The PDK used here is IHP SG13G2 with a modified .lib file: the timing, capacitance and power values were changed, while the .lef, .gds and wire RC files are unchanged. All results below are for the modified .lib, and differ from what the original PDK gives.

--- src/rtl/vga_arb_pkg.sv ---
// rtl/vga_arb_pkg.sv - shared types and constants for the display memory arbiter
//
// Purpose: state encoding, requester IDs (used as grant-vector bit indices)
// and default fairness parameters for vga_mem_arbiter.
package vga_arb_pkg;

  typedef enum logic [1:0] {
    ST_IDLE  = 2'd0,
    ST_GRANT = 2'd1,
    ST_XFER  = 2'd2
  } arb_state_e;

  // Bit positions inside the one-hot grant vector.
  localparam int REQ_CRT   = 0;
  localparam int REQ_CPUWR = 1;
  localparam int REQ_CPURD = 2;

  localparam int CRT_BURST_DEF  = 8;
  localparam int STARVE_LIM_DEF = 16;
  localparam int CNT_W_DEF      = 5;

  // One-hot mask for a requester ID.
  function automatic logic [2:0] req_mask(input int id);
    logic [2:0] m;
    m = '0;
    m[id[1:0]] = 1'b1;
    return m;
  endfunction

endpackage

--- src/rtl/vga_arb_satcnt.sv ---
// rtl/vga_arb_satcnt.sv - saturating up-counter with synchronous clear
//
// Purpose: counts up on inc, holds at all-ones, clears on clr (clr wins).
// Ports:
//   mem_clk    in   clock
//   h_reset_n  in   asynchronous active-low reset
//   clr        in   synchronous clear
//   inc        in   increment enable
//   cnt        out  current count (CNT_W bits)
module vga_arb_satcnt #(
  parameter int CNT_W = 5
) (
  input  logic             mem_clk,
  input  logic             h_reset_n,
  input  logic             clr,
  input  logic             inc,
  output logic [CNT_W-1:0] cnt
);

  logic [CNT_W-1:0] cnt_q;
  logic [CNT_W-1:0] cnt_d;

  always_comb begin
    cnt_d = cnt_q;
    if (clr) begin
      cnt_d = '0;
    end else if (inc && (cnt_q != {CNT_W{1'b1}})) begin
      cnt_d = cnt_q + 1'b1;
    end
  end

  always_ff @(posedge mem_clk or negedge h_reset_n) begin
    if (!h_reset_n) begin
      cnt_q <= '0;
    end else begin
      cnt_q <= cnt_d;
    end
  end

  assign cnt = cnt_q;

endmodule

--- src/rtl/vga_mem_arbiter.sv ---
// rtl/vga_mem_arbiter.sv - display memory port arbiter (CRT refill / CPU write / CPU read)
//
// Purpose: picks one requester in IDLE, holds a one-hot grant while a single
// memory transaction runs through the req/ack/done handshake, and returns to
// IDLE (which doubles as the turnaround cycle). CRT bursts are capped while
// the CPU waits, and a long CPU wait forces CPU service unless CRT is urgent.
// Ports:
//   mem_clk, h_reset_n           clock, asynchronous active-low reset
//   crt_req, crt_urgent          CRT FIFO refill request / near-empty override
//   cpu_wr_req, cpu_rd_req       CPU write drain / CPU read requests
//   mem_ack, mem_done            memory controller accept / transfer-complete
//   mem_req                      request to memory controller (GRANT state)
//   crt_gnt, cpu_wr_gnt,
//   cpu_rd_gnt                   one-hot port ownership
//   arb_busy                     arbiter not in IDLE
//   starve_flag                  registered cpu_wait >= STARVE_LIM
module vga_mem_arbiter
  import vga_arb_pkg::*;
#(
  parameter int CRT_BURST  = CRT_BURST_DEF,
  parameter int STARVE_LIM = STARVE_LIM_DEF,
  parameter int CNT_W      = CNT_W_DEF
) (
  input  logic mem_clk,
  input  logic h_reset_n,
  input  logic crt_req,
  input  logic crt_urgent,
  input  logic cpu_wr_req,
  input  logic cpu_rd_req,
  input  logic mem_ack,
  input  logic mem_done,
  output logic mem_req,
  output logic crt_gnt,
  output logic cpu_wr_gnt,
  output logic cpu_rd_gnt,
  output logic arb_busy,
  output logic starve_flag
);

  localparam logic [CNT_W-1:0] BURST_C  = CNT_W'(CRT_BURST);
  localparam logic [CNT_W-1:0] STARVE_C = CNT_W'(STARVE_LIM);
  localparam logic [2:0]       CPU_MASK = req_mask(REQ_CPUWR) | req_mask(REQ_CPURD);

  arb_state_e       state_q, state_d;
  logic [2:0]       gnt_q, gnt_d;
  logic             starve_q, starve_d;

  logic [CNT_W-1:0] crt_run;
  logic [CNT_W-1:0] cpu_wait;

  logic             cpu_pend;
  logic             any_req;
  logic [2:0]       cpu_pick;
  logic [2:0]       win;
  logic             issue;
  logic             cpu_issue;
  logic             crt_issue;

  assign cpu_pend = cpu_wr_req | cpu_rd_req;
  assign any_req  = crt_req | crt_urgent | cpu_pend;

  // Posted writes drain ahead of reads to keep CPU memory view coherent.
  assign cpu_pick = cpu_wr_req ? req_mask(REQ_CPUWR) : req_mask(REQ_CPURD);

  always_comb begin
    win = '0;
    if (crt_urgent) begin
      win = req_mask(REQ_CRT);
    end else if (cpu_pend && ((crt_run >= BURST_C) || (cpu_wait >= STARVE_C))) begin
      win = cpu_pick;
    end else if (crt_req) begin
      win = req_mask(REQ_CRT);
    end else if (cpu_pend) begin
      win = cpu_pick;
    end
  end

  assign issue     = (state_q == ST_IDLE) && any_req;
  assign cpu_issue = issue && ((win & CPU_MASK) != 3'b000);
  assign crt_issue = issue && win[REQ_CRT];

  always_comb begin
    state_d = state_q;
    gnt_d   = gnt_q;
    case (state_q)
      ST_IDLE: begin
        if (any_req) begin
          state_d = ST_GRANT;
          gnt_d   = win;
        end
      end
      ST_GRANT: begin
        // ack+done together skip XFER entirely.
        if (mem_ack) begin
          if (mem_done) begin
            state_d = ST_IDLE;
            gnt_d   = '0;
          end else begin
            state_d = ST_XFER;
          end
        end
      end
      ST_XFER: begin
        if (mem_done) begin
          state_d = ST_IDLE;
          gnt_d   = '0;
        end
      end
      default: begin
        state_d = ST_IDLE;
        gnt_d   = '0;
      end
    endcase
  end

  assign starve_d = (cpu_wait >= STARVE_C);

  always_ff @(posedge mem_clk or negedge h_reset_n) begin
    if (!h_reset_n) begin
      state_q  <= ST_IDLE;
      gnt_q    <= '0;
      starve_q <= 1'b0;
    end else begin
      state_q  <= state_d;
      gnt_q    <= gnt_d;
      starve_q <= starve_d;
    end
  end

  // CRT run length only matters while the CPU is waiting.
  vga_arb_satcnt #(.CNT_W(CNT_W)) u_crt_run (
    .mem_clk   (mem_clk),
    .h_reset_n (h_reset_n),
    .clr       (cpu_issue | ~cpu_pend),
    .inc       (crt_issue & cpu_pend),
    .cnt       (crt_run)
  );

  // Wait time accrues only while no CPU grant is held.
  vga_arb_satcnt #(.CNT_W(CNT_W)) u_cpu_wait (
    .mem_clk   (mem_clk),
    .h_reset_n (h_reset_n),
    .clr       (cpu_issue | ~cpu_pend),
    .inc       (cpu_pend & ((gnt_q & CPU_MASK) == 3'b000)),
    .cnt       (cpu_wait)
  );

  assign mem_req     = (state_q == ST_GRANT);
  assign arb_busy    = (state_q != ST_IDLE);
  assign crt_gnt     = gnt_q[REQ_CRT];
  assign cpu_wr_gnt  = gnt_q[REQ_CPUWR];
  assign cpu_rd_gnt  = gnt_q[REQ_CPURD];
  assign starve_flag = starve_q;

endmodule

--- config.mk ---
export PLATFORM = ihp-sg13g2
export DESIGN_NAME = vga_mem_arbiter
export DESIGN_NICKNAME = d
export VERILOG_FILES = /design/src/rtl/vga_arb_pkg.sv /design/src/rtl/vga_arb_satcnt.sv /design/src/rtl/vga_mem_arbiter.sv
export SDC_FILE = /design/constraint.sdc
export NUM_CORES = 1
export LEC_CHECK = 0
export ABC_AREA = 1
export ABC_CLOCK_PERIOD_IN_PS = 1050
export BUFFER_PORTS_ARGS = -buffer_cell sg13g2_buf_2
export CAP_MARGIN = 20
export CELL_PAD_IN_SITES_DETAIL_PLACEMENT = 1
export CELL_PAD_IN_SITES_GLOBAL_PLACEMENT = 1
export CORE_MARGIN = 22
export CORE_UTILIZATION = 43
export CTS_CLUSTER_SIZE = 6
export DETAILED_ROUTE_END_ITERATION = 10
export LIB_FILES = /design/modified/sg13g2_stdcell_typ_1p20V_25C.lib
export PLACE_DENSITY_LB_ADDON = 0.1
export SYNTH_ARGS = -nofsm -noshare
export SYNTH_HDL_FRONTEND = slang
export SYNTH_HIERARCHICAL = 1
export SYNTH_SLANG_ARGS = --single-unit
--- constraint.sdc ---
create_clock -name mem_clk -period 1.05 [get_ports mem_clk]
set_clock_uncertainty 0.05 [all_clocks]
set_input_delay 0.21 -clock mem_clk [delete_from_list [all_inputs] [get_ports mem_clk]]
set_output_delay 0.21 -clock mem_clk [all_outputs]
set_load 0.02 [all_outputs]
--- ihp-sg13g2_excerpts/config.mk ---
# Some lines of ihp-sg13g2/config.mk
# A value set with ?= is a default, which the design's own settings replace.
export DONT_USE_CELLS += \
sg13g2_lgcp_1 \
sg13g2_sighold \
sg13g2_slgcp_1 \
sg13g2_dfrbp_2
export IO_PLACER_V ?= Metal2
export IO_PLACER_H ?= Metal3
export CORE_MARGIN ?= 17.5
export PLACE_DENSITY ?= 0.65
export MIN_ROUTING_LAYER    ?= Metal2
export MAX_ROUTING_LAYER    ?= Metal5
--- ihp-sg13g2_excerpts/tech.lef ---
# Some lines of ihp-sg13g2/lef/sg13g2_tech.lef
LAYER Metal1
  TYPE ROUTING ;
  DIRECTION HORIZONTAL ;
  PITCH 0.42 ;
  WIDTH 0.16 ;
END Metal1
LAYER Metal2
  TYPE ROUTING ;
  DIRECTION VERTICAL ;
  PITCH 0.48 ;
  WIDTH 0.20 ;
END Metal2
LAYER Metal3
  TYPE ROUTING ;
  DIRECTION HORIZONTAL ;
  PITCH 0.42 ;
  WIDTH 0.20 ;
END Metal3
LAYER Metal4
  TYPE ROUTING ;
  DIRECTION VERTICAL ;
  PITCH 0.48 ;
  WIDTH 0.20 ;
END Metal4
LAYER Metal5
  TYPE ROUTING ;
  DIRECTION HORIZONTAL ;
  PITCH 0.42 ;
  WIDTH 0.20 ;
END Metal5
# Some lines of ihp-sg13g2/lef/sg13g2_stdcell.lef
SITE CoreSite
  CLASS CORE ;
  SIZE 0.48 BY 3.78 ;
END CoreSite
--- ihp-sg13g2_excerpts/setRC.tcl ---
# Some lines of ihp-sg13g2/setRC.tcl
# kohm/um and pF/um, for estimates until the routed wires are extracted.
set_layer_rc -layer Metal2 -resistance 2.53519E-03 -capacitance 1.69121E-04
set_layer_rc -layer Metal3 -resistance 1.54329E-03 -capacitance 1.82832E-04
set_layer_rc -layer Metal4 -resistance 6.31424E-04 -capacitance 1.66454E-04
set_layer_rc -layer Metal5 -resistance 6.84051E-04 -capacitance 8.57431E-05
set_wire_rc -signal -resistance 2.07259E-03 -capacitance 1.73072E-04
set_wire_rc -clock -resistance 2.48603E-03 -capacitance 1.44812E-04
--- ihp-sg13g2_excerpts/modified/cells.lib ---
/* modified .lib (not the original values) */
/* Excerpt of the modified library that the flow read. It holds, for a selection of cell families,
   the type with the most instances after synthesis (run 1). Some cells of the worst setup path
   after synthesis (run 1) are included. Some of that path's arcs have their delay table, with only
   the index points near the path's slews and loads. Where several tables fit an arc's edges, the
   slowest sets its delay; tables that set no delay on this path are left out. The other tables are
   samples, cut to their first index points. Other cells, attributes and tables are omitted. */
/* /design/modified/sg13g2_stdcell_typ_1p20V_25C.lib (modified) */
library (sg13g2_stdcell_typ_1p20V_25C) {
  delay_model : table_lookup;
  capacitive_load_unit (1,pf);
  leakage_power_unit : "1pW";
  time_unit : "1ns";
  voltage_unit : "1V";
  nom_voltage : 1.2;
  power_lut_template (POWER_7x7ds1) {
    variable_1 : input_transition_time;
    variable_2 : total_output_net_capacitance;
  }
  lu_table_template (TIMING_DELAY_7x7ds1) {
    variable_1 : input_net_transition;
    variable_2 : total_output_net_capacitance;
  }
  power_lut_template (passive_POWER_7x1ds1) {
    variable_1 : input_transition_time;
  }
  cell (sg13g2_a21o_2) {
    area : 14.5152;
    cell_leakage_power : 157.002;
    pin (X) {
      direction : "output";
      function : "((A1*A2)+B1)";
      timing () {
        related_pin : "A1";
        timing_sense : positive_unate;
        timing_type : combinational;
        cell_rise (TIMING_DELAY_7x7ds1) {
          index_1 ("0.0186, 0.0966, 0.174");
          index_2 ("0.001, 0.0468, 0.078");
          values ( \
            "0.0803269, 0.15228, 0.193342", \
            "0.11533, 0.187831, 0.228849", \
            "0.14069, 0.214525, 0.255667" \
          );
        }
      }
    }
    pin (A1) {
      direction : "input";
      capacitance : 0.00414518;
      rise_capacitance : 0.00409644;
      fall_capacitance : 0.00419395;
    }
    pin (A2) {
      direction : "input";
      capacitance : 0.0041361;
      rise_capacitance : 0.00417481;
      fall_capacitance : 0.00409739;
    }
    pin (B1) {
      direction : "input";
      capacitance : 0.0039304;
      rise_capacitance : 0.00399724;
      fall_capacitance : 0.00386356;
    }
  }
  cell (sg13g2_and2_1) {
    area : 9.072;
    cell_leakage_power : 99.0792;
    pin (X) {
      direction : "output";
      function : "(A*B)";
      timing () {
        related_pin : "A";
        timing_sense : positive_unate;
        timing_type : combinational;
        cell_rise (TIMING_DELAY_7x7ds1) {
          index_1 ("0.0186, 0.0966");
          index_2 ("0.001, 0.0234, 0.039");
          values ( \
            "0.053038, 0.108066, 0.143028", \
            "0.0787898, 0.134596, 0.169498" \
          );
        }
      }
    }
    pin (A) {
      direction : "input";
      capacitance : 0.0029748;
      rise_capacitance : 0.00297691;
      fall_capacitance : 0.00297267;
    }
    pin (B) {
      direction : "input";
      capacitance : 0.00296726;
      rise_capacitance : 0.00302971;
      fall_capacitance : 0.00290481;
    }
  }
  cell (sg13g2_dfrbpq_1) {
    area : 48.9888;
    cell_leakage_power : 250.153;
    pin (Q) {
      direction : "output";
      function : "IQ";
      timing () {
        related_pin : "CLK";
        timing_sense : non_unate;
        timing_type : rising_edge;
        cell_rise (TIMING_DELAY_7x7ds1) {
          index_1 ("0.0186, 0.0966");
          index_2 ("0.001, 0.0234");
          values ( \
            "0.090661, 0.128502", \
            "0.112452, 0.150627" \
          );
        }
      }
    }
    pin (CLK) {
      direction : "input";
      capacitance : 0.00282507;
      rise_capacitance : 0.00302874;
      fall_capacitance : 0.00258746;
      internal_power () {
        rise_power (passive_POWER_7x1ds1) {
          index_1 ("0.0186, 0.0966, 0.174");
          values ( \
            "0.00718042, 0.00692933, 0.00694648" \
          );
        }
      }
    }
    pin (D) {
      direction : "input";
      capacitance : 0.00144801;
      rise_capacitance : 0.00143772;
      fall_capacitance : 0.00145831;
    }
    pin (RESET_B) {
      direction : "input";
      capacitance : 0.00518839;
      rise_capacitance : 0.00519852;
      fall_capacitance : 0.00517995;
    }
    ff (IQ,IQN) {
      clear : "RESET_B'";
      clocked_on : "CLK";
      next_state : "D";
    }
  }
  cell (sg13g2_inv_1) {
    area : 5.4432;
    cell_leakage_power : 27.7214;
    pin (Y) {
      direction : "output";
      function : "!(A)";
      internal_power () {
        related_pin : "A";
        rise_power (POWER_7x7ds1) {
          index_1 ("0.0186, 0.0966, 0.174");
          index_2 ("0.001, 0.0234");
          values ( \
            "0.00100212, 0.00128867", \
            "0.00100183, 0.00112916", \
            "0.00112292, 0.0010924" \
          );
        }
      }
    }
    pin (A) {
      direction : "input";
      capacitance : 0.00326889;
      rise_capacitance : 0.00332789;
      fall_capacitance : 0.00320991;
    }
  }
  cell (sg13g2_inv_2) {
    area : 7.2576;
    pin (Y) {
      direction : "output";
      function : "!(A)";
      timing () {
        related_pin : "A";
        timing_sense : negative_unate;
        timing_type : combinational;
        cell_rise (TIMING_DELAY_7x7ds1) {
          index_1 ("0.0966, 0.174, 0.3294");
          index_2 ("0.0468, 0.078, 0.1296");
          values ( \
            "0.110243, 0.149376, 0.211794", \
            "0.139291, 0.183121, 0.248146", \
            "0.184516, 0.239734, 0.315399" \
          );
        }
      }
    }
    pin (A) {
      direction : "input";
      capacitance : 0.00646936;
      rise_capacitance : 0.0065851;
      fall_capacitance : 0.00635362;
    }
  }
  cell (sg13g2_nand2_1) {
    area : 7.2576;
    cell_leakage_power : 36.5605;
    pin (Y) {
      direction : "output";
      function : "!(A*B)";
      timing () {
        related_pin : "A";
        timing_sense : negative_unate;
        timing_type : combinational;
        cell_rise (TIMING_DELAY_7x7ds1) {
          index_1 ("0.0186, 0.0966, 0.174");
          index_2 ("0.001, 0.0234");
          values ( \
            "0.0179472, 0.0686196", \
            "0.0345274, 0.102315", \
            "0.0428016, 0.129013" \
          );
        }
      }
      timing () {
        related_pin : "B";
        timing_sense : negative_unate;
        timing_type : combinational;
        cell_fall (TIMING_DELAY_7x7ds1) {
          index_1 ("0.0186, 0.0966, 0.174");
          index_2 ("0.001, 0.0234");
          values ( \
            "0.0276981, 0.101258", \
            "0.0471586, 0.130397", \
            "0.0584372, 0.155124" \
          );
        }
      }
      internal_power () {
        related_pin : "B";
        rise_power (POWER_7x7ds1) {
          index_1 ("0.0186, 0.0966, 0.174");
          index_2 ("0.001, 0.0234");
          values ( \
            "0.0013427, 0.00144426", \
            "0.0012377, 0.00135056", \
            "0.00131778, 0.00130811" \
          );
        }
      }
    }
    pin (A) {
      direction : "input";
      capacitance : 0.00427118;
      rise_capacitance : 0.00433291;
      fall_capacitance : 0.00420945;
    }
    pin (B) {
      direction : "input";
      capacitance : 0.00440762;
      rise_capacitance : 0.00458212;
      fall_capacitance : 0.0042331;
    }
  }
  cell (sg13g2_nand2b_1) {
    area : 9.072;
    pin (Y) {
      direction : "output";
      function : "!(!A_N*B)";
      timing () {
        related_pin : "B";
        timing_sense : negative_unate;
        timing_type : combinational;
        cell_rise (TIMING_DELAY_7x7ds1) {
          index_1 ("0.0186, 0.0966");
          index_2 ("0.001, 0.0234, 0.039");
          values ( \
            "0.0206638, 0.0714849, 0.10579", \
            "0.041348, 0.105724, 0.140881" \
          );
        }
      }
    }
    pin (A_N) {
      direction : "input";
      capacitance : 0.00331843;
      rise_capacitance : 0.00336271;
      fall_capacitance : 0.00327414;
    }
    pin (B) {
      direction : "input";
      capacitance : 0.00447755;
      rise_capacitance : 0.00465269;
      fall_capacitance : 0.00430242;
    }
  }
  cell (sg13g2_nand3_1) {
    area : 9.072;
    pin (Y) {
      direction : "output";
      function : "!(A*B*C)";
      timing () {
        related_pin : "A";
        timing_sense : negative_unate;
        timing_type : combinational;
        cell_fall (TIMING_DELAY_7x7ds1) {
          index_1 ("0.0186, 0.0966, 0.174");
          index_2 ("0.001, 0.0234, 0.039");
          values ( \
            "0.0347044, 0.142392, 0.215912", \
            "0.0548423, 0.171494, 0.245432", \
            "0.0676502, 0.19934, 0.274741" \
          );
        }
      }
    }
    pin (A) {
      direction : "input";
      capacitance : 0.00426206;
      rise_capacitance : 0.0043153;
      fall_capacitance : 0.00420882;
    }
    pin (B) {
      direction : "input";
      capacitance : 0.00445405;
      rise_capacitance : 0.00461007;
      fall_capacitance : 0.00429802;
    }
    pin (C) {
      direction : "input";
      capacitance : 0.00440917;
      rise_capacitance : 0.00458837;
      fall_capacitance : 0.00422997;
    }
  }
  cell (sg13g2_nor2_1) {
    area : 7.2576;
    cell_leakage_power : 50.5833;
    pin (Y) {
      direction : "output";
      function : "!(A+B)";
      timing () {
        related_pin : "B";
        timing_sense : negative_unate;
        timing_type : combinational;
        cell_rise (TIMING_DELAY_7x7ds1) {
          index_1 ("0.0186, 0.0966");
          index_2 ("0.001, 0.0234");
          values ( \
            "0.0372159, 0.176278", \
            "0.0612342, 0.213347" \
          );
        }
      }
    }
    pin (A) {
      direction : "input";
      capacitance : 0.00450021;
      rise_capacitance : 0.00445803;
      fall_capacitance : 0.00454239;
    }
    pin (B) {
      direction : "input";
      capacitance : 0.00432021;
      rise_capacitance : 0.0044293;
      fall_capacitance : 0.0042111;
    }
  }
  cell (sg13g2_o21ai_1) {
    area : 9.072;
    cell_leakage_power : 55.7216;
    pin (Y) {
      direction : "output";
      function : "!((A1+A2)*B1)";
      timing () {
        related_pin : "B1";
        timing_sense : negative_unate;
        timing_type : combinational;
        when : "(!A1 * A2)";
        cell_fall (TIMING_DELAY_7x7ds1) {
          index_1 ("0.0966, 0.174");
          index_2 ("0.001, 0.0234");
          values ( \
            "0.0523451, 0.168203", \
            "0.0636036, 0.202631" \
          );
        }
      }
    }
    pin (A1) {
      direction : "input";
      capacitance : 0.00397843;
      rise_capacitance : 0.00408773;
      fall_capacitance : 0.00386913;
    }
    pin (A2) {
      direction : "input";
      capacitance : 0.00394191;
      rise_capacitance : 0.0041625;
      fall_capacitance : 0.00372132;
    }
    pin (B1) {
      direction : "input";
      capacitance : 0.00378736;
      rise_capacitance : 0.00389355;
      fall_capacitance : 0.00368118;
    }
  }
}
Results with the modified .lib:
=== The excerpt's cells in the synthesized netlist (run 1) ===
{| class="wikitable"
|+ Instances and area
! cell type !! count !! total area (um^2)
|-
| nand2_1 || 30 || 217.7
|-
| nand3_1 || 17 || 154.2
|-
| dfrbpq_1 || 16 || 783.8
|-
| inv_1 || 13 || 70.8
|-
| nand2b_1 || 11 || 99.8
|-
| inv_2 || 5 || 36.3
|-
| nor2_1 || 4 || 29.0
|-
| o21ai_1 || 3 || 27.2
|-
| a21o_2 || 1 || 14.5
|-
| and2_1 || 1 || 9.1
|-
| types not in the excerpt (6) || 24 || 270.3
|-
| all cells || 125 || 1,712.8
|}

=== Cell delays on the worst setup path before layout (run 1) ===
OpenSTA, ideal clock, no wires.

* Path kind: input -> register
* Input arrival: 0.2100 ns

{| class="wikitable"
|+ Arc by arc
! cell type !! timing arc !! transitions !! slew at the input (ns) !! fanout !! output load (pF) !! arc delay (ns) !! output arrival (ns)
|-
| nand2b_2 || A_N to Y || fall to fall || 0.0000 || 4 || 0.0170 || 0.0880 || 0.2980
|-
| nand2b_1 || B to Y || fall to rise || 0.0510 || 2 || 0.0080 || 0.0469 || 0.3449
|-
| nand2b_1 || B to Y || rise to fall || 0.0414 || 2 || 0.0084 || 0.0610 || 0.4058
|-
| nand4_1 || A to Y || fall to rise || 0.0506 || 2 || 0.0089 || 0.0494 || 0.4553
|-
| nand3_1 || A to Y || rise to fall || 0.0550 || 2 || 0.0127 || 0.1026 || 0.5578
|-
| inv_2 || A to Y || fall to rise || 0.1029 || 10 || 0.0495 || 0.1160 || 0.6739
|-
| o21ai_1 || B1 to Y || rise to fall || 0.1008 || 1 || 0.0042 || 0.0697 || 0.7436
|-
| nor2_1 || B to Y || fall to rise || 0.0524 || 1 || 0.0046 || 0.0708 || 0.8144
|-
| nand2_1 || B to Y || rise to fall || 0.0655 || 1 || 0.0042 || 0.0508 || 0.8652
|-
| nand2_1 || A to Y || fall to rise || 0.0324 || 1 || 0.0014 || 0.0219 || 0.8871
|}

* Arrival: 0.8871 ns
* Required time: 0.9327 ns
* Path slack: 0.0456 ns

Results with the modified .lib:
==> impl_metrics.ini, run 1 <==
[run_status]
status = complete, no violations

[power]
seq_power_share = 0.494
leakagePower_nw = 62.75
power_density_nw_per_um2 = 862.9
total_switching_power_mw = 0.7742
netSwitchingFraction = 0.4471
p_int_mw = 0.9573
p_clk_frac = 0.116
combPwrFrac = 0.389
vdd.ir_drop.worst_uv = 6117

[floorplanning]
ioPinCount = 14
die_x_um = 107.1
fp.dieH_um = 107.1
tap-cell-count = 0
start_util = 0.4504
core_sq_um = 3803
dieArea_sq_um = 11470
fp-row-count = 16

[place]
gp_congestion = 0.4531
placed_area_sq_um = 1925
dp_slack_ns = -0.07402
post-dp-hpwl_um = 2615
port_buffers = 13

[synthesis]
syn-mean-instance-area_sq_um = 13.70
netlist_area_sq_um = 1713
synth-seq-cells = 16
synth_area_leaders = dfrbpq_1 (46%), nand2_1 (13%), nand3_1 (9.0%), nand2b_1 (5.8%), nand2_2 (5.7%)
synthDistinctLibCells = 16
syn-num-nets = 133
synth_area_leader_cell = dfrbpq_1
ys_seq_area_frac = 0.4576
yosys_warnings = 5
synth_cells = 125
yosys.area.top_type_share = 0.4576

[finish]
syn_to_final_growth_pct = 17.16
final_cell_mix = nand2_1 (30), buf_2 (18), nand3_1 (17), buf_1 (17), dfrbpq_1 (14)
nets = 170
drive_above_1_share = 0.2750
fin_area_sq_um = 2007
fillers = 287
final_common_cell = nand2_1
diodes = 0

[global_route]
metal2_usage = 0.1237
antenna_found_initial = 0
grtUsagemetal3 = 0.06168
overflow = 0
grt_pass1_wl_um = 5256
grt_util_all_layers = 0.04420
top_usage_layer = Metal2
grt_max_degree = 9
grt_pass1_vias = 904
grt_use_metal4 = 0

[drt]
wl_per_cell_um = 20.49
drt_pass1_iterations = 4
wirelength_metal2_um = 1986
routed-via-count = 859
drtAntennaViolNets = 0
drt-initial-drc-count = 61
wl_um = 3278
via_per_inst = 5.369
drc = 0
route.metal3.wl_um = 1291
metal4_length_um = 0

[clock_tree]
clkSinkCount = 16
root_buffer = buf_2
clkSlewWorstSetupHoldPaths_ns = 0.05
cts_tree = done
clk_latency_ns = 0.19
cts_made_buffers = 5
htree_levels = 2
clock_path_buffers = 2

[setup_path]
cp.required_ns = 1.13
cp_common_cell = nand2_1
criticalPathCategory = reg -> reg
crit_path_max_fanout = 8
path_cells = nor2_2 -> nand3b_1 -> nand4_1 -> nand3_1 -> inv_2 -> o21ai_1 -> nor2_1 -> nand2_1 -> nand2_1
end_kind = flop
arrival_ns = 1.04
path_buf_inv = 1
crit_path_max_incr_delay_ns = 0.12
crit_family = simple AND/OR/NAND/NOR gates
crit_slowest_cell = dfrbpq_2
critPathLaunchType = flop

[flow_run]
drv_cap = 0

[sta]
max_slew_margin = 0.9093
worst_slew_pin_slew_ns = 0.2273
hold_viol_final = 0
fmax_mhz = 1041
drv_fanout = 0
final.period_utilization = 0.9152
setup_slack_ns = 0.08899
period_needed_ns = 0.9610
setup_viol = 0
hold_slack_ns = 0.08727
drv_slew = 0

[hold_path]
worstHoldPathType = reg -> reg
[layout make-up]
class / count / area [sq um] / area share
repair buffers: 30 / 241.3 / 0.1203
clock buffers: 5 / 45.36 / 0.02260
flip-flops and latches: 16 / 787.5 / 0.3924
multi-input cells: 88 / 792.9 / 0.3951
inverters: 21 / 139.7 / 0.06962
[synth_stat cells (all sizes together)]
| cell | count |
|---|---|
| nand2b | 13 |
| dfrbpq | 16 |
| o21ai | 3 |
| nand4 | 6 |
| a21o | 1 |
| and2 | 1 |
| nand3 | 17 |
| nor2 | 7 |
| nand3b | 1 |
| nand2 | 39 |
| inv | 21 |
[stage by stage]
| stage | TNS (ns) | total power [mW] | util | std cells |
|---|---|---|---|---|
| finish | 0 | 1.732 | 0.5277 | 160 |
| global route | -0.0007344 | 1.862 | 0.5277 | 160 |
| CTS | 0 | 1.742 | 0.5181 | 156 |
| detailed placement | -0.5060 | 1.535 | 0.5062 | 151 |
| global placement | -0.06016 | 1.499 | 0.5062 | 151 |
| floorplan | 0 | 1.329 | - | 125 |
[power groups by stage]
stage | combinational, mW | sequential [mW] | clock [mW]
floorplan | 0.475 | 0.853 | 0
global placement | 0.643 | 0.856 | 0
detailed placement | 0.671 | 0.864 | 0
CTS | 0.674 | 0.856 | 0.212
global route | 0.757 | 0.871 | 0.234
finish | 0.674 | 0.856 | 0.201
[flip-flops by register name, indices dropped and copies added (netlist names)]
name,flops
u_crt_run/cnt,5
starve_flag,1
u_cpu_wait/cnt,5
state_q,2
gnt_q,3
[path summary, 6_finish.rpt]
path                       slack, ns                end               from  cells past startpoint
hold / removal                  0.09        starve_flag  u_cpu_wait/cnt[4]                      0
setup reg to reg                0.09  u_cpu_wait/cnt[1]   u_crt_run/cnt[4]                      9
hold reg to reg                 0.09        starve_flag  u_cpu_wait/cnt[4]                      0
min in group asynchronous       0.10   u_crt_run/cnt[1]          h_reset_n                      1
setup / recovery                0.09  u_cpu_wait/cnt[1]   u_crt_run/cnt[4]                      9
max in group asynchronous       0.59         state_q[1]          h_reset_n                      2
[cells by family (layout without fill, tap and decap cells)]
family                 count (synthesis)  count (layout)  synth area share
buffers and inverters                 21              56           0.08157
AOI/OAI and AO/OA                      4               4           0.02436
DFF                                   16              16            0.4576
and+or+nand+nor                       84              84            0.4364
[per-layer routing]
layer | vias to the layer above | share of wire
Metal3 | 0 | 0.39
Metal4 | 0 | 0
Metal5 | - | 0
Metal1 | 475 | -
Metal2 | 384 | 0.61
[repair_timing]
item                                    CTS  global route
setup buffers                             0             4
hold buffers                              0             0
resized for setup                         0             3
endpoints found under the setup margin    0             8
Power figures use the tool's default switching activity.
==> inputs of run 2 (changes only) <==
BUFFER_PORTS_ARGS = -buffer_cell sg13g2_buf_4   (was -buffer_cell sg13g2_buf_2)
CORE_MARGIN = default   (was 22)
Results with the modified .lib:
==> run 2 against run 1 <==
Sequential share of layout area fell by 3.7 points; via count rose by 9.3%; combinational power rose by 13%; critical path depth rose by 4; maximum frequency fell by 3.3%.
==> impl_metrics.ini, run 2 (same netlist as run 1, synthesis figures left out) <==
[place]
port_buffers = 13
post-dp-hpwl_um = 2723
gp_congestion = 0.4810
dp_slack_ns = -0.08635
dp.cells = 153

[global_route]
antenna_found_initial = 0
grt_pass1_wl_um = 5659
grt_pass1_vias = 932
overflow = 0
grt_max_degree = 9
grt_util_all_layers = 0.05611

[clock_tree]
cts_made_buffers = 5
htree_levels = 2
clock_path_buffers = 2
root_buffer = buf_2
clk_latency_ns = 0.18
clkSinkCount = 16
holdBufCountCts = 0
cts_tree = done
clkSlewWorstSetupHoldPaths_ns = 0.05

[run_status]
status = complete, no violations

[finish]
final_common_cell = nand2_1
nets = 184
fillers = 276
syn_to_final_growth_pct = 29.98
drive_above_1_share = 0.2874
stdcell_count = 174
diodes = 0
final_cell_mix = nand2_1 (30), buf_1 (28), nand3_1 (17)

[drt]
drtAntennaViolNets = 0
via_per_inst = 5.397
routed-via-count = 939
drt_pass1_iterations = 4
drc = 0
drt-initial-drc-count = 57
wl_per_cell_um = 21.25
wl_um = 3698

[setup_path]
criticalPathCategory = in -> reg
critPathLaunchType = input port
cp.required_ns = 1.12
end_kind = flop
crit_path_max_fanout = 2
crit_slowest_cell = nand4_1
arrival_ns = 1.06
crit_path_max_incr_delay_ns = 0.12
cp_common_cell = buf_1
path_cells = buf_8 -> nand2b_2 -> nand2b_1 -> nand2b_1 -> nand4_1 -> buf_1 -> buf_1 -> buf_1 -> buf_1 -> buf_1 -> buf_1 -> buf_1 -> nand2_1

[sta]
hold_viol_final = 0
final.period_utilization = 0.9468
rsz0062_at_grt = true
setup_slack_ns = 0.05586
drv_fanout = 0
setup_viol = 0
drv_slew = 0
period_needed_ns = 0.9941
fmax_mhz = 1006
max_slew_margin = 0.9180
worst_slew_pin_slew_ns = 0.2056

[floorplanning]
dieArea_sq_um = 9626
die_x_um = 98.11
ioPinCount = 14
core_sq_um = 3774
fp-row-count = 16
tap-cell-count = 0
start_util = 0.4538
fp.dieH_um = 98.11

[power]
vdd.ir_drop.worst_uv = 9368
leakagePower_nw = 53.01
power_density_nw_per_um2 = 819.0

[flow_run]
drv_cap = 0

[hold_path]
worstHoldPathType = in -> async
-- run 2: cell types whose count changed in the layout (fill, tap and decap cells not counted) --
cell | previous run | this run
dfrbpq_1 | 14 | 12
dfrbpq_2 | 2 | 4
inv_1 | 13 | 12
buf_2 | 18 | 7
inv_4 | 3 | 4
buf_8 | 0 | 3
buf_1 | 17 | 28
buf_4 | 0 | 11
-- run 2: repair_timing --
item                       4_1_cts  5_1_grt
gates resized for setup          0       10
setup endpoints to repair        0        8
setup buffers                    0       16
-- run 2: cell type report --
| type | instances | area (sq um) | share of cell area |
|---|---|---|---|
| Inverter | 21 | 145.2 | 0.06520 |
| Clock buffer | 5 | 45.36 | 0.02037 |
| Multi-Input combinational cell | 88 | 792.9 | 0.3562 |
| Sequential cell | 16 | 791.1 | 0.3553 |
| Timing Repair Buffer | 44 | 451.8 | 0.2029 |
-- run 2: final timing paths --
check / from / end / slack (ns) / cells past startpoint
worst max-delay path: cpu_rd_req / gnt_q[1] / 0.06 / 13
worst min-delay path: h_reset_n / u_crt_run/cnt[3] / 0.12 / 1
worst max register to register: u_cpu_wait/cnt[4] / u_crt_run/cnt[1] / 0.06 / 9
worst min register to register: gnt_q[0] / gnt_q[0] / 0.14 / 2
max in group asynchronous: h_reset_n / state_q[1] / 0.58 / 2
min in group mem_clk: gnt_q[0] / gnt_q[0] / 0.14 / 2
-- run 2: stage by stage --
step                      area, sq um  hold WS (ns)    util  total power [mW]  setup TNS, ns
final                            2226        0.1207  0.5899             1.823              0
after global routing             2226       0.09366  0.5899             1.984        -0.3140
after CTS                        2059        0.1020  0.5457             1.786              0
after detailed placement         2014       0.09451  0.5337             1.581        -0.5867
after global placement           2014       0.09133  0.5337             1.542        -0.1073
after floorplan                  1713       0.07556       -             1.329              0
-- run 2: per-layer routing --
metal | routed length, um | share of wire | global-route usage
Metal2 | 2163 | 0.58 | 0.1573
Metal3 | 1393 | 0.38 | 0.07776
Metal4 | 141 | 0.038 | 0
Metal5 | 0 | 0 | 0
-- run 2: worst max-delay path: cells and delay by family --
kind | cells | cell delay, ns
buffers and inverters | 8 | 0.52
and+or+nand+nor | 5 | 0.34
-- run 2: power breakdown --
group	switching, mW	internal (mW)	total, mW
sequential	0.153	0.710	0.863
clock	0.137	0.0632	0.200
combinational	0.517	0.243	0.760
total	0.808	1.02	1.82
==> inputs of run 3 (changes only) <==
CORE_UTILIZATION = 40   (was 43)
Results with the modified .lib:
==> run 3 against run 2 <==
Worst hold slack lost 0.028 ns; global-route usage shrank 0.79 points; die area increased by 4.8%; register-to-register slack about the same; design area shrank 5.9%; clock power is essentially flat; worst setup slack worse by 0.011 ns; routed wire length is 16% lower; sequential power fell by 0.6%; core utilization decreased by 5.6 points; first-iteration DRC count fell by 8.8%; count of clock-buffer cells in the layout did not move; critical path type is now reg -> reg; critical endpoint is now u_cpu_wait/cnt[3]; largest cell class unchanged; largest power group unchanged.
==> impl_metrics.ini, run 3 (same netlist as run 1, synthesis figures left out) <==
[run_status]
status = complete, no violations

[global_route]
grt_max_degree = 9
grt_pass1_vias = 883
antenna_found_initial = 0
grt_util_all_layers = 0.04821
grt_pass1_wl_um = 5191
overflow = 0

[setup_path]
crit_path_max_incr_delay_ns = 0.13
crit_slowest_cell = nand3b_1
worstReg2RegStart = u_crt_run/cnt[4]
crit_path_max_fanout = 8
reg2reg_to = u_cpu_wait/cnt[3]
end_kind = flop
arrival_ns = 1.07
cp-endpoint = u_cpu_wait/cnt[3]
r2r_cells = 10
path_cells = nor2_2 -> nand3b_1 -> nand4_1 -> nand3_1 -> inv_2 -> buf_2 -> nand3_1 -> inv_1 -> nand2_1 -> nand2_1
criticalPathCategory = reg -> reg
cp.required_ns = 1.12
critPathLaunchType = flop
cp-startpoint = u_crt_run/cnt[4]
ff2ff_setup_slack_ns = 0.04

[floorplanning]
fp-row-count = 16
fp.dieH_um = 100.4
ioPinCount = 14
tap-cell-count = 0
core_sq_um = 3919
start_util = 0.4370
die_x_um = 100.4
dieArea_sq_um = 10090

[finish]
stdcell_count = 162
regArea_sq_um = 785.6
drive_above_1_share = 0.2778
multi_input_area_sq_um = 792.9
fillers = 300
final_common_cell = nand2_1
final_cell_mix = nand2_1 (30), nand3_1 (17), buf_1 (17)
final_util = 0.5343
nets = 172
diodes = 0
syn_to_final_growth_pct = 22.25

[clock_tree]
clk_latency_ns = 0.18
clkSinkCount = 16
cts_tree = done
clkSlewWorstSetupHoldPaths_ns = 0.05
cts_made_buffers = 5
clock_path_buffers = 2
htree_levels = 2
root_buffer = buf_2

[drt]
routed-via-count = 864
metal4_length_um = 32
drtAntennaViolNets = 0
via_per_inst = 5.333
wl_per_cell_um = 19.23
route.metal3.wl_um = 1264
drc = 0
wirelength_metal2_um = 1819
drt_pass1_iterations = 4
drt-initial-drc-count = 52
wl_um = 3116

[power]
total_switching_power_mw = 0.7698
leakagePower_nw = 64.54
power_density_nw_per_um2 = 840.4
vdd.ir_drop.worst_uv = 5510
p_clk_frac = 0.114
netSwitchingFraction = 0.4375
combPwrFrac = 0.398
p_int_mw = 0.9898
seq_power_share = 0.488

[sta]
hold_slack_ns = 0.09296
period_needed_ns = 1.006
drv_fanout = 0
fmax_mhz = 994.5
worst_slew_pin_slew_ns = 0.1942
max_slew_margin = 0.9226
final.period_utilization = 0.9576
hold_viol_final = 0
drv_slew = 0
setup_slack_ns = 0.04450
setup_viol = 0
fin_tns_setup_ns = 0

[hold_path]
worstHoldPathType = reg -> reg

[place]
dp_slack_ns = -0.05722
port_buffers = 13
dp.cells = 153
gp_congestion = 0.4522
post-dp-hpwl_um = 2526

[flow_run]
drv_cap = 0
## run 3: layout make-up
cell class,instances,share of cell area
Timing Repair Buffer,32,0.1577
Multi-Input combinational cell,88,0.3787
Sequential cell,16,0.3752
Clock buffer,5,0.02166
Inverter,21,0.06672
## run 3: how the worst min path moves through the flow
stage	from	to	cells after the start
after floorplan	u_cpu_wait/cnt[4]	starve_flag	0
after global placement	u_cpu_wait/cnt[4]	starve_flag	0
after detailed placement	u_cpu_wait/cnt[4]	starve_flag	0
after CTS	u_cpu_wait/cnt[4]	starve_flag	0
after global routing	u_cpu_wait/cnt[4]	starve_flag	0
final	u_cpu_wait/cnt[4]	starve_flag	0
## run 3: power groups by stage
stage / sequential (mW) / clock [mW] / combinational [mW]
global route: 0.875 / 0.241 / 0.798
finish: 0.858 / 0.201 / 0.701
detailed placement: 0.868 / 0 / 0.700
CTS: 0.860 / 0.211 / 0.703
floorplan: 0.853 / 0 / 0.475
global placement: 0.860 / 0 / 0.681
## run 3: per-layer routing
layer / vias up / part of all wire / GRT usage
Metal5: - / 0 / 0
Metal4: 0 / 0.010 / 0
Metal3: 12 / 0.41 / 0.07234
Metal2: 373 / 0.58 / 0.1272
Metal1: 479 / - / -
## run 3: critical path, delay by kind of cell, from the launching register on
kind	cells	cell delay (ns)
simple gates	7	0.52
buf+inv	3	0.25
flops	1	0.12
## run 3: metrics by stage
step / total power [mW] / area [sq um]
floorplan: 1.329 / 1713
global placement: 1.541 / 2012
detailed placement: 1.568 / 2012
CTS: 1.774 / 2058
global route: 1.914 / 2094
finish: 1.760 / 2094
## run 3: timing repair
item | 4_1_cts | 5_1_grt
hold buffers | 0 | 0
endpoints found under the setup margin | 0 | 3
setup buffers | 0 | 4
endpoints found under the hold margin | 0 | 0
gates resized for setup | 0 | 3
